$ cat config.mk
export PLATFORM = ihp-sg13g2
export DESIGN_NAME = floo_serial_link_bringup_ctrl
export DESIGN_NICKNAME = d
export VERILOG_FILES = /design/src/rtl/floo_serial_link_bringup_pkg.sv /design/src/rtl/floo_serial_link_bringup_ctrl.sv
export SDC_FILE = /design/constraint.sdc
export NUM_CORES = 1
export LEC_CHECK = 0
export ABC_AREA = 0
export BUFFER_PORTS_ARGS = -buffer_cell sg13g2_buf_4
export CAP_MARGIN = 20
export CORE_AREA = 20 20 83 86
export DETAILED_ROUTE_END_ITERATION = 7
export DIE_AREA = 0 0 103 106
export HOLD_SLACK_MARGIN = 0.12
export PLACE_DENSITY = 0.73
export SKIP_LAST_GASP = 1
export SYNTH_ARGS = -nofsm -noshare
export SYNTH_HDL_FRONTEND = slang
export SYNTH_SLANG_ARGS = --single-unit
$ cat constraint.sdc
create_clock -name clk_i -period 1.6 [get_ports clk_i]
set_input_delay 0.32 -clock clk_i [delete_from_list [all_inputs] [get_ports clk_i]]
set_output_delay 0.32 -clock clk_i [all_outputs]
set_load 0.02 [all_outputs]
$ cat src/rtl/floo_serial_link_bringup_pkg.sv
// Shared types and constants for the floo serial link bring-up sequencer.
// Holds the FSM state encoding and the isolate request patterns.
package floo_serial_link_bringup_pkg;

  typedef enum logic [2:0] {
    OFF      = 3'd0,
    CLK_ON   = 3'd1,
    RST_HOLD = 3'd2,
    DEISO    = 3'd3,
    UP       = 3'd4,
    ISO      = 3'd5,
    ERR      = 3'd6
  } state_e;

  localparam logic [1:0] IsoAll  = 2'b11;
  localparam logic [1:0] IsoNone = 2'b00;

  function automatic int max3(input int a, input int b, input int c);
    int m;
    m = (a > b) ? a : b;
    return (m > c) ? m : c;
  endfunction

endpackage

$ cat src/rtl/floo_serial_link_bringup_ctrl.sv
// Bring-up/tear-down sequencer for the floo serial link (clock, reset, isolate).
// Optional DEISO/ISO timeouts and ERR state: SERIAL_LINK_BRINGUP_TIMEOUT_EN.
module floo_serial_link_bringup_ctrl
  import floo_serial_link_bringup_pkg::*;
#(
  parameter int ClkSettleCycles = 4,
  parameter int ResetHoldCycles = 16,
  parameter int TimeoutCycles   = 1024
) (
  input  logic       clk_i,
  input  logic       rst_ni,
  input  logic       start_i,
  input  logic       stop_i,
  input  logic [1:0] isolated_i,
  output logic       clk_ena_o,
  output logic       reset_no,
  output logic [1:0] isolate_o,
  output logic       link_up_o,
  output logic       busy_o,
  output logic       error_o,
  output logic [2:0] state_o
);

  localparam int MaxCycles =
    max3(ClkSettleCycles, ResetHoldCycles, TimeoutCycles);
  localparam int CntWidth = $clog2(MaxCycles) + 1;

  localparam logic [CntWidth-1:0] SettleLd =
    CntWidth'(ClkSettleCycles - 1);
  localparam logic [CntWidth-1:0] HoldLd =
    CntWidth'(ResetHoldCycles - 1);
  localparam logic [CntWidth-1:0] ToLd =
    CntWidth'(TimeoutCycles - 1);

`ifdef SERIAL_LINK_BRINGUP_TIMEOUT_EN
  localparam bit TimeoutEn = 1'b1;
`else
  localparam bit TimeoutEn = 1'b0;
`endif

  if (ClkSettleCycles < 1 || ResetHoldCycles < 1 ||
      TimeoutCycles < 1) begin : g_bad_param
    $error("bringup_ctrl: cycle parameters must be >= 1");
  end

  state_e              state_q, state_d;
  logic [CntWidth-1:0] cnt_q, cnt_d;
  logic                clk_ena_q, clk_ena_d;
  logic                rst_n_q, rst_n_d;
  logic [1:0]          iso_q, iso_d;
  logic                up_q, up_d;
  logic                busy_q, busy_d;
  logic                err_q, err_d;
  logic                cnt_zero;

  assign cnt_zero = (cnt_q == '0);

  always_comb begin
    state_d = state_q;
    cnt_d   = cnt_zero ? cnt_q : cnt_q - 1'b1;
    unique case (state_q)
      OFF: begin
        if (start_i && !stop_i) begin
          state_d = CLK_ON;
          cnt_d   = SettleLd;
        end
      end
      CLK_ON: begin
        if (stop_i) begin
          state_d = ISO;
          cnt_d   = ToLd;
        end else if (cnt_zero) begin
          state_d = RST_HOLD;
          cnt_d   = HoldLd;
        end
      end
      RST_HOLD: begin
        if (stop_i) begin
          state_d = ISO;
          cnt_d   = ToLd;
        end else if (cnt_zero) begin
          state_d = DEISO;
          cnt_d   = ToLd;
        end
      end
      DEISO: begin
        if (stop_i) begin
          state_d = ISO;
          cnt_d   = ToLd;
        end else if (isolated_i == IsoNone) begin
          state_d = UP;
          cnt_d   = '0;
        end else if (TimeoutEn && cnt_zero) begin
          state_d = ERR;
          cnt_d   = '0;
        end
      end
      UP: begin
        if (stop_i) begin
          state_d = ISO;
          cnt_d   = ToLd;
        end
      end
      ISO: begin
        if (isolated_i == IsoAll) begin
          state_d = OFF;
          cnt_d   = '0;
        end else if (TimeoutEn && cnt_zero) begin
          state_d = ERR;
          cnt_d   = '0;
        end
      end
      ERR: begin
        if (stop_i) begin
          state_d = OFF;
          cnt_d   = '0;
        end
      end
      default: begin
        state_d = OFF;
        cnt_d   = '0;
      end
    endcase
  end

  // ISO keeps the reset level it was entered with, so an aborted
  // bring-up never releases the link from reset.
  always_comb begin
    clk_ena_d = (state_d != OFF);
    rst_n_d   = 1'b0;
    iso_d     = IsoAll;
    up_d      = (state_d == UP);
    err_d     = TimeoutEn && (state_d == ERR);
    busy_d    = (state_d == CLK_ON) || (state_d == RST_HOLD) ||
                (state_d == DEISO)  || (state_d == ISO);
    unique case (state_d)
      DEISO, UP: begin
        rst_n_d = 1'b1;
        iso_d   = IsoNone;
      end
      ISO:     rst_n_d = rst_n_q;
      default: rst_n_d = 1'b0;
    endcase
  end

  always_ff @(posedge clk_i or negedge rst_ni) begin
    if (!rst_ni) begin
      state_q   <= OFF;
      cnt_q     <= '0;
      clk_ena_q <= 1'b0;
      rst_n_q   <= 1'b0;
      iso_q     <= IsoAll;
      up_q      <= 1'b0;
      busy_q    <= 1'b0;
      err_q     <= 1'b0;
    end else begin
      state_q   <= state_d;
      cnt_q     <= cnt_d;
      clk_ena_q <= clk_ena_d;
      rst_n_q   <= rst_n_d;
      iso_q     <= iso_d;
      up_q      <= up_d;
      busy_q    <= busy_d;
      err_q     <= err_d;
    end
  end

  assign clk_ena_o = clk_ena_q;
  assign reset_no  = rst_n_q;
  assign isolate_o = iso_q;
  assign link_up_o = up_q;
  assign busy_o    = busy_q;
  assign error_o   = err_q;
  assign state_o   = state_q;

endmodule

==> impl_metrics.ini, run 1 <==
[routing]
drt_wl_total_mm = 3.22
dr.pass1.iters = 4
drc = 0
drtAntennaViolNets = 0
wire_per_inst_um = 21.2
drtIter0Drc = 45
via_count = 927
vias_per_cell = 6.10

[placement]
dp_cells = 146
place_area_mm2 = 0.00219
gp_congestion = 0.494
hpwlAfterDp_mm = 2.59
port_buffers = 14

[worst_setup_path]
cpMostUsedCell = nand3_1
critical_path_class = register to register
cp_slowest_cell = nor3_1
r2r_cells = 6
endpoint_kind = register
crit_fanout = 6
crit_family = simple AND/OR/NAND/NOR gates
crit_cells = 6
cpPeakStageDelay_ps = 250
worst-path-buf-inv = 0
cp.required_ps = 1680
critPathLaunchType = register
arrival_ps = 1430
cp_cell_sequence = nor3_1 -> nand3_1 -> nand2_1 -> nand3_1 -> nor2_2 -> a21o_1

[synth]
ys_types = 27
syn-num-nets = 134
seq_area_frac_synth = 0.471
syn_area_per_cell_um2 = 15.5
synth-seq-cells = 19
synth_warnings = 1
synth_cells = 128
syn-cell-area_mm2 = 0.00198

[die]
tapCellCount = 0
dieHeight_um = 106
rows = 16
dieArea_mm2 = 0.0109
io_pins = 16
start_util = 0.524
die_w_um = 103
core_mm2 = 0.00377

[clock_network]
numClockSinks = 19
cts_made_buffers = 5
clock_path_buffers = 2
cts_tree = built
clk_pin_slew_ps = 60
clk_latency_ps = 190
ctsResizeCount = 0
postCtsSetupBuffers = 0
htree_levels = 2
cts_hold_buf = 0
root_buffer = buf_2

[grt]
grt_use_total = 0.0455
grt_pass1_wl_mm = 5.36
grt_max_degree = 9
antenna_found_initial = 0
grt_pass1_vias = 935
grt_remaining_overflow = 0

[sta]
slew_headroom = 0.880
report.final.hold_viol_count = 0
tightest_slew_ps = 301
layout_min_cycle_time_ps = 1360
finalClockSkew_ps = 5.96
whs_ps = 307
setup_viol = 0
setup_tns_ps = 0
rsz0062_at_grt = no
final_max_slew_viol_count = 0
period_share = 0.847
drv_fanout = 0
fmax_mhz = 738

[pwr]
p_int_mw = 1.35
p_per_area_mw_per_mm2 = 871
combPwrFrac = 0.371
clockPowerShare = 0.081
power.share.switching = 0.310
seqPwrFrac = 0.548
max-vdd-ir-drop_uv = 3750
switchingPower_uw = 605
p_leak_nw = 104

[layout]
fillers = 215
n_antenna_cell = 0
final_cell_count_no_fill = 152
nNetsFinal = 159
area_growth_pct = 13.5
layout_commonest_cell = o21ai_1
finalInstanceArea_mm2 = 0.00224
fin_util = 0.595
drive_gt1_frac = 0.158
final_cell_mix = o21ai_1, dfrbpq_1, buf_4

[worst_hold_path]
hold_class = register to register
hold_depth = 2

[job]
cap_violations = 0

[status]
outcome = completed
==> final cells by class <==
| class | count | area [um2] | area share |
|---|---|---|---|
| multi-input combinational | 93 | 929 | 0.414 |
| timing repair buffer | 25 | 283 | 0.126 |
| clock buffer | 5 | 45.4 | 0.0202 |
| tie | 1 | 7.26 | 0.00323 |
| sequential | 19 | 931 | 0.415 |
| inverter | 8 | 43.5 | 0.0194 |
| clock inverter | 1 | 5.44 | 0.00243 |
==> metal layers <==
layer | vias up | routed length [um] | global-route usage
Metal1 | 502 | - | -
Metal2 | 404 | 1740 | 0.120
Metal5 | - | 0 | 0
Metal3 | 21 | 1380 | 0.0695
Metal4 | 0 | 94 | 0
==> synthesized netlist by cell type (all sizes together) <==
master  count  area, um2
a21o        2       25.4
a21oi       9       81.6
a221oi      2       29.0
a22oi       3       32.5
and2        4       36.3
and3        1       12.7
buf         7       67.1
dfrbpq     19        931
inv         8       43.5
nand2       8       58.1
nand2b      5       45.4
nand3       6       54.4
nand4       2       21.8
nor2        8       61.7
nor2b       4       36.3
nor3        5       52.6
nor4        3       54.4
o21ai      21        191
or2         2       20.0
tielo       1       7.26
xnor2       5       72.6
xor2        3       43.5
==> tightest hold or removal path, stage by stage, from the launching register on <==
cell and delay, ps:
dfrbpq_1 200, nand3_1 50, a21oi_1 30
==> final timing paths <==
kind / from / slack [ps] / to
max: cnt_q[4] / 240 / isolate_o[0]
min: cnt_q[10] / 310 / cnt_q[10]
max reg2reg: cnt_q[4] / 240 / isolate_o[0]
min reg2reg: cnt_q[10] / 310 / cnt_q[10]
max in group asynchronous: rst_ni / 1010 / cnt_q[9]
min in group asynchronous: rst_ni / 320 / cnt_q[4]
==> flip-flops by register name, indices dropped and copies added, names as in the netlist <==
signal and cells:
cnt_q 11, busy_o 1, reset_no 1, state_o 3
link_up_o 1, clk_ena_o 1, isolate_o 1
==> through the flow <==
step	power (mW)	worst slack, ps
6_report	1.95	245
5_1_grt	2.08	92.7
4_1_cts	1.97	221
3_5_place_dp	1.81	251
3_3_place_gp	1.79	283
2_1_floorplan	1.58	295
==> power by group through the flow <==
stage                     combinational, mW  sequential [mW]  clock [mW]
after floorplan                       0.499             1.08           0
after global placement                0.714             1.07           0
after detailed placement              0.729             1.08           0
after CTS                             0.732             1.07       0.163
after global routing                  0.810             1.09       0.179
final                                 0.726             1.07       0.157
==> cell families (layout without fill, tap and decap cells) <==
family | Yosys count | in the layout | synth area share
AOI/OAI and AO/OA | 37 | 37 | 0.182
DFF | 19 | 19 | 0.471
buffers and inverters | 15 | 39 | 0.0560
and+or+nand+nor | 48 | 48 | 0.229
other | 1 | 1 | 0.00367
xor gates and xnor gates | 8 | 8 | 0.0587
No activity file was read; power rests on OpenSTA's default activity.
==> run 2, diff against run 1 <==
ABC_AREA = 1   (was 0)
PLACE_DENSITY = 0.69   (was 0.73)
clock period = 1.33 ns   (was 1.6 ns; I/O delays follow)
==> run 2 against run 1 <==
  * Count of clock-buffer cells in the layout stayed put
  * Synthesized area is 7.0% lower
  * Via count down 6.7%
  * Hold slack got worse by 30 ps
  * Critical endpoint is now reset_no
  * Largest cell class unchanged
==> impl_metrics.ini, run 2 <==
[status]
outcome = completed

[clock_network]
htree_levels = 2
clk_latency_ps = 190
clk_pin_slew_ps = 60
clock_path_buffers = 2
root_buffer = buf_2
cts_made_buffers = 5
numClockSinks = 19
cts_tree = built

[synth]
synth_most_common_cell = inv_1
syn_area_per_cell_um2 = 14.8
synth-seq-cells = 19
synth_ff_type = dfrbpq_1
ys_types = 25
syn-cell-area_mm2 = 0.00184
syn-num-nets = 130
post-synth-top-area-fraction = 0.506
synthTopCellsByArea = dfrbpq_1, o21ai_1, inv_1, nand2_1, nand3_1
synth_warnings = 1
synth_cells = 124
yosysTopAreaCell = dfrbpq_1
seq_area_frac_synth = 0.506
synth_top_cells_by_count = inv_1, dfrbpq_1, o21ai_1

[pwr]
switchingPower_uw = 703
clockPowerShare = 0.081
p_int_mw = 1.60
seqPwrFrac = 0.543
power.share.switching = 0.305
p_leak_nw = 111
combPwrFrac = 0.376
p_per_area_mw_per_mm2 = 1070
max-vdd-ir-drop_uv = 6310
finalPower_mw = 2.31

[worst_setup_path]
arrival_ps = 1330
regToRegEndpoint = reset_no
critical_path_class = register to register
reg2reg_from = cnt_q[0]
cp.required_ps = 1400
endpoint_kind = register
crit_path_end = reset_no
startpoint = cnt_q[0]
r2r_cells = 9
r2r_setup_slack_ps = 70
crit_fanout = 3
critPathLaunchType = register

[routing]
drt_wl_total_mm = 3.01
dr.pass1.iters = 4
metal2Wirelength_mm = 1.61
wire_per_inst_um = 19.6
wl_metal3_mm = 1.32
vias_per_cell = 5.65
drtAntennaViolNets = 0
wl_metal4_um = 78
via_count = 865
drc = 0
highest_layer = Metal4
drtIter0Drc = 100

[sta]
fmax_mhz = 792
layout_min_cycle_time_ps = 1260
final_max_slew_viol_count = 0
tightest_slew_ps = 223
rsz0062_at_grt = yes
report.final.hold_viol_count = 0
setup_viol = 0
period_share = 0.949
drv_fanout = 0
finalClockSkew_ps = 5.93
setup_tns_ps = 0
slew_headroom = 0.911

[grt]
grt_pass1_vias = 880
grt_remaining_overflow = 0
antenna_found_initial = 0
grt_max_degree = 9
grt_pass1_wl_mm = 4.86
grt_use_total = 0.0416

[die]
die_w_um = 103
core_mm2 = 0.00377
dieArea_mm2 = 0.0109
dieHeight_um = 106
tapCellCount = 0
io_pins = 16
start_util = 0.488
rows = 16

[layout]
layout_commonest_cell = inv_1
nNetsFinal = 160
fin_util = 0.574
final_cell_mix = inv_1, dfrbpq_1, o21ai_1
final_cell_count_no_fill = 153
drive_gt1_frac = 0.183
area_growth_pct = 17.7
top_register = cnt_q
n_antenna_cell = 0
largest_reg_flops = 11

[placement]
port_buffers = 14
gp_congestion = 0.509
hpwlAfterDp_mm = 2.31
dp_cells = 141

[worst_hold_path]
hold_class = input port to asynchronous set/reset pin

[job]
cap_violations = 0
run 2: critical path, stage by stage (launching register included):
cell,delay (ps)
dfrbpq_2,210
nor2_2,80
nand4_1,140
nor3_2,160
nand2_2,90
inv_2,40
nand3_1,130
a21oi_2,100
nand3_1,140
nand3_1,60
run 2: worst min-delay path by stage:
stage,end,depth (start not counted),start
6_report,cnt_q[10],1,rst_ni
4_1_cts,cnt_q[10],1,rst_ni
5_1_grt,busy_o,1,rst_ni
2_1_floorplan,cnt_q[10],2,cnt_q[10]
3_3_place_gp,cnt_q[10],2,cnt_q[10]
3_5_place_dp,cnt_q[10],2,cnt_q[10]
run 2: per-stage QoR:
step                      hold slack [ps]  setup WS (ps)  instance area, um2
after floorplan                       259           97.6                1840
after global placement                293           76.1                2060
after detailed placement              283           86.9                2060
after CTS                             268           58.6                2120
after global routing                  251          -61.5                2160
final                                 276           67.5                2160
run 2: area by class of cell:
class,count,area (um2)
multi-input cells,80,767
fillers,220,1610
inverters,21,116
repair buffers,26,290
clock inverters,1,5.44
clock buffers,5,45.4
flip-flops and latches,19,933
tie cells,1,7.26
run 2: timing repair:
| item | in CTS | in global routing |
|---|---|---|
| endpoints found under the hold margin | 0 | 0 |
| resized for setup | 0 | 2 |
| setup buffers | 0 | 6 |
| hold buffers | 0 | 0 |
| endpoints found under the setup margin | 0 | 10 |
run 2: cell families after synthesis:
family | count (synthesis) | share of synthesized area
compound gates | 24 | 0.123
buf+inv | 24 | 0.0750
other cells | 1 | 0.00394
simple gates | 49 | 0.237
flops | 19 | 0.506
xor+xnor | 7 | 0.0552
run 2: metal layers:
layer	vias to the layer above	GRT usage
Metal4	0	0
Metal5	-	0
Metal1	471	-
Metal3	13	0.0606
Metal2	381	0.114
run 2: power groups by stage:
stage | Clock (mW) | Combinational [mW] | Sequential (mW)
3_3_place_gp | 0 | 0.812 | 1.26
5_1_grt | 0.220 | 0.963 | 1.27
2_1_floorplan | 0 | 0.528 | 1.29
6_report | 0.187 | 0.867 | 1.25
3_5_place_dp | 0 | 0.816 | 1.26
4_1_cts | 0.197 | 0.825 | 1.25
==> run 3, diff against run 2 <==
CELL_PAD_IN_SITES_DETAIL_PLACEMENT = 0   (was default)
CELL_PAD_IN_SITES_GLOBAL_PLACEMENT = 2   (was default)
CORE_AREA = default   (was 20 20 83 86)
CORE_MARGIN = 20   (was default)
CORE_UTILIZATION = 36   (was default)
DIE_AREA = default   (was 0 0 103 106)
PLACE_DENSITY = default   (was 0.69)
PLACE_DENSITY_LB_ADDON = 0.1   (was default)
==> run 3 against run 2 <==
  * Highest routed layer unchanged
  * Largest power group unchanged
  * Worst setup slack worse by 30 ps
  * Hold slack better by 7.7 ps
  * Combinational power is 3.8% higher
  * Design area is 1.9% higher
  * Clock skew is 2.9 ps lower
  * Critical path depth stayed put
  * Critical endpoint is now isolate_o[0]
  * Maximum frequency is 2.3% lower
  * Utilization is 12 points lower
  * Cell count is 1.3% higher
  * First-iteration DRC count is 84% lower
  * Global-route usage is 0.15 points lower
  * Clock power is 41% higher
==> impl_metrics.ini, run 3 (synthesis results as in run 2) <==
[sta]
report.final.hold_viol_count = 0
fmax_mhz = 774
final_max_slew_viol_count = 0
setup_viol = 0
rsz0062_at_grt = yes
tightest_slew_ps = 231
finalClockSkew_ps = 3.08
slew_headroom = 0.908
layout_min_cycle_time_ps = 1290
setup_ws_ps = 37.6
setup_tns_ps = 0
drv_fanout = 0
period_share = 0.972

[worst_setup_path]
r2r_cells = 9
crit_fanout = 3
critical_path_class = register to register
cp.required_ps = 1400
regToRegEndpoint = isolate_o[0]
endpoint_kind = register
critPathLaunchType = register
reg2reg_from = cnt_q[1]
arrival_ps = 1360
r2r_setup_slack_ps = 40

[routing]
via_count = 873
drtIter0Drc = 16
highest_layer = Metal4
wl_metal3_mm = 1.40
drt_wl_total_mm = 3.19
wl_metal4_um = 25
drtAntennaViolNets = 0
metal2Wirelength_mm = 1.77
wire_per_inst_um = 20.6
dr.pass1.iters = 3
drc = 0
vias_per_cell = 5.63

[clock_network]
numClockSinks = 19
clk_latency_ps = 190
cts_made_buffers = 5
cts_hold_buf = 0
root_buffer = buf_4
htree_levels = 2
clk_pin_slew_ps = 40
cts_tree = built
clock_path_buffers = 2

[layout]
nNetsFinal = 162
top_register = cnt_q
fillers = 310
n_antenna_cell = 0
drive_gt1_frac = 0.187
area_growth_pct = 19.9
final_cell_mix = inv_1, buf_4, dfrbpq_1
fin_util = 0.456
largest_reg_flops = 11
seq_area_um2 = 934
layout_commonest_cell = inv_1
multi_input_area_um2 = 764
final_cell_count_no_fill = 155

[worst_hold_path]
holdPathEnd = cnt_q[10]
hold_class = register to register
hp-start = cnt_q[10]
hold_depth = 2

[grt]
grt_pass1_vias = 907
grt_remaining_overflow = 0
grt_pass1_wl_mm = 5.38
grt_max_degree = 9
grt_use_total = 0.0401
antenna_found_initial = 0

[pwr]
p_leak_nw = 171
combPwrFrac = 0.372
switchingPower_uw = 731
p_per_area_mw_per_mm2 = 1100
seqPwrFrac = 0.519
clockPowerShare = 0.109
p_int_mw = 1.69
max-vdd-ir-drop_uv = 5770
power.share.switching = 0.302

[die]
rows = 18
tapCellCount = 0
dieArea_mm2 = 0.0124
dieHeight_um = 111
die_w_um = 111
start_util = 0.381
io_pins = 16
core_mm2 = 0.00483

[placement]
place_ws_ps = 42.8
port_buffers = 14
hpwlAfterDp_mm = 2.62
dp_cells = 144
gp_congestion = 0.491

[job]
cap_violations = 0

[status]
outcome = completed
-- run 3: changes by cell type in the layout (fill, tap and decap cells not counted), sizes merged --
| cell | delta |
|---|---|
| buf | +2 |
-- run 3: stage by stage --
step	cell area (um2)	power [mW]	hold WS [ps]
4_1_cts	2170	2.42	281
3_5_place_dp	2090	2.15	276
6_report	2210	2.42	284
5_1_grt	2210	2.59	276
2_1_floorplan	1840	1.81	259
3_3_place_gp	2090	2.14	276
-- run 3: worst max-delay path, stage by stage (launching register included) --
cell and delay [ps]:
dfrbpq_2 190, nor2_2 80, nand4_1 170, nor3_2 180, nand2_2 80, inv_2 40, nand3_1 120, a21oi_2 110
nand3_1 140, nand2_1 60
-- run 3: metal layers --
metal,GRT usage,vias up
Metal5,0,-
Metal4,0,0
Metal3,0.0617,8
Metal2,0.104,385
Metal1,-,480
-- run 3: area by class of cell --
cell class	instances	share of cell area
clock buffer	5	0.0329
inverter	21	0.0526
tie	1	0.00329
timing repair buffer	28	0.139
multi-input combinational	80	0.346
sequential	19	0.424
clock inverter	1	0.00247
-- run 3: what timing repair did --
item,4_1_cts,5_1_grt
endpoints found under the setup margin,0,6
setup buffers,0,5
gates resized for setup,0,2
-- run 3: power by group through the flow --
stage                     logic (mW)  registers [mW]  clock network (mW)
after floorplan                0.528            1.29                   0
after global placement         0.878            1.26                   0
after detailed placement       0.881            1.27                   0
after CTS                      0.887            1.26               0.271
after global routing            1.03            1.27               0.295
final                          0.900            1.26               0.263
-- run 3: how the worst max path moves through the flow --
stage / from / slack, ps / to
floorplan: cnt_q[0] / 100 / reset_no
global route: cnt_q[1] / -100 / isolate_o[0]
detailed placement: cnt_q[0] / 40 / reset_no
finish: cnt_q[1] / 40 / isolate_o[0]
CTS: cnt_q[0] / 20 / reset_no
global placement: cnt_q[0] / 60 / reset_no
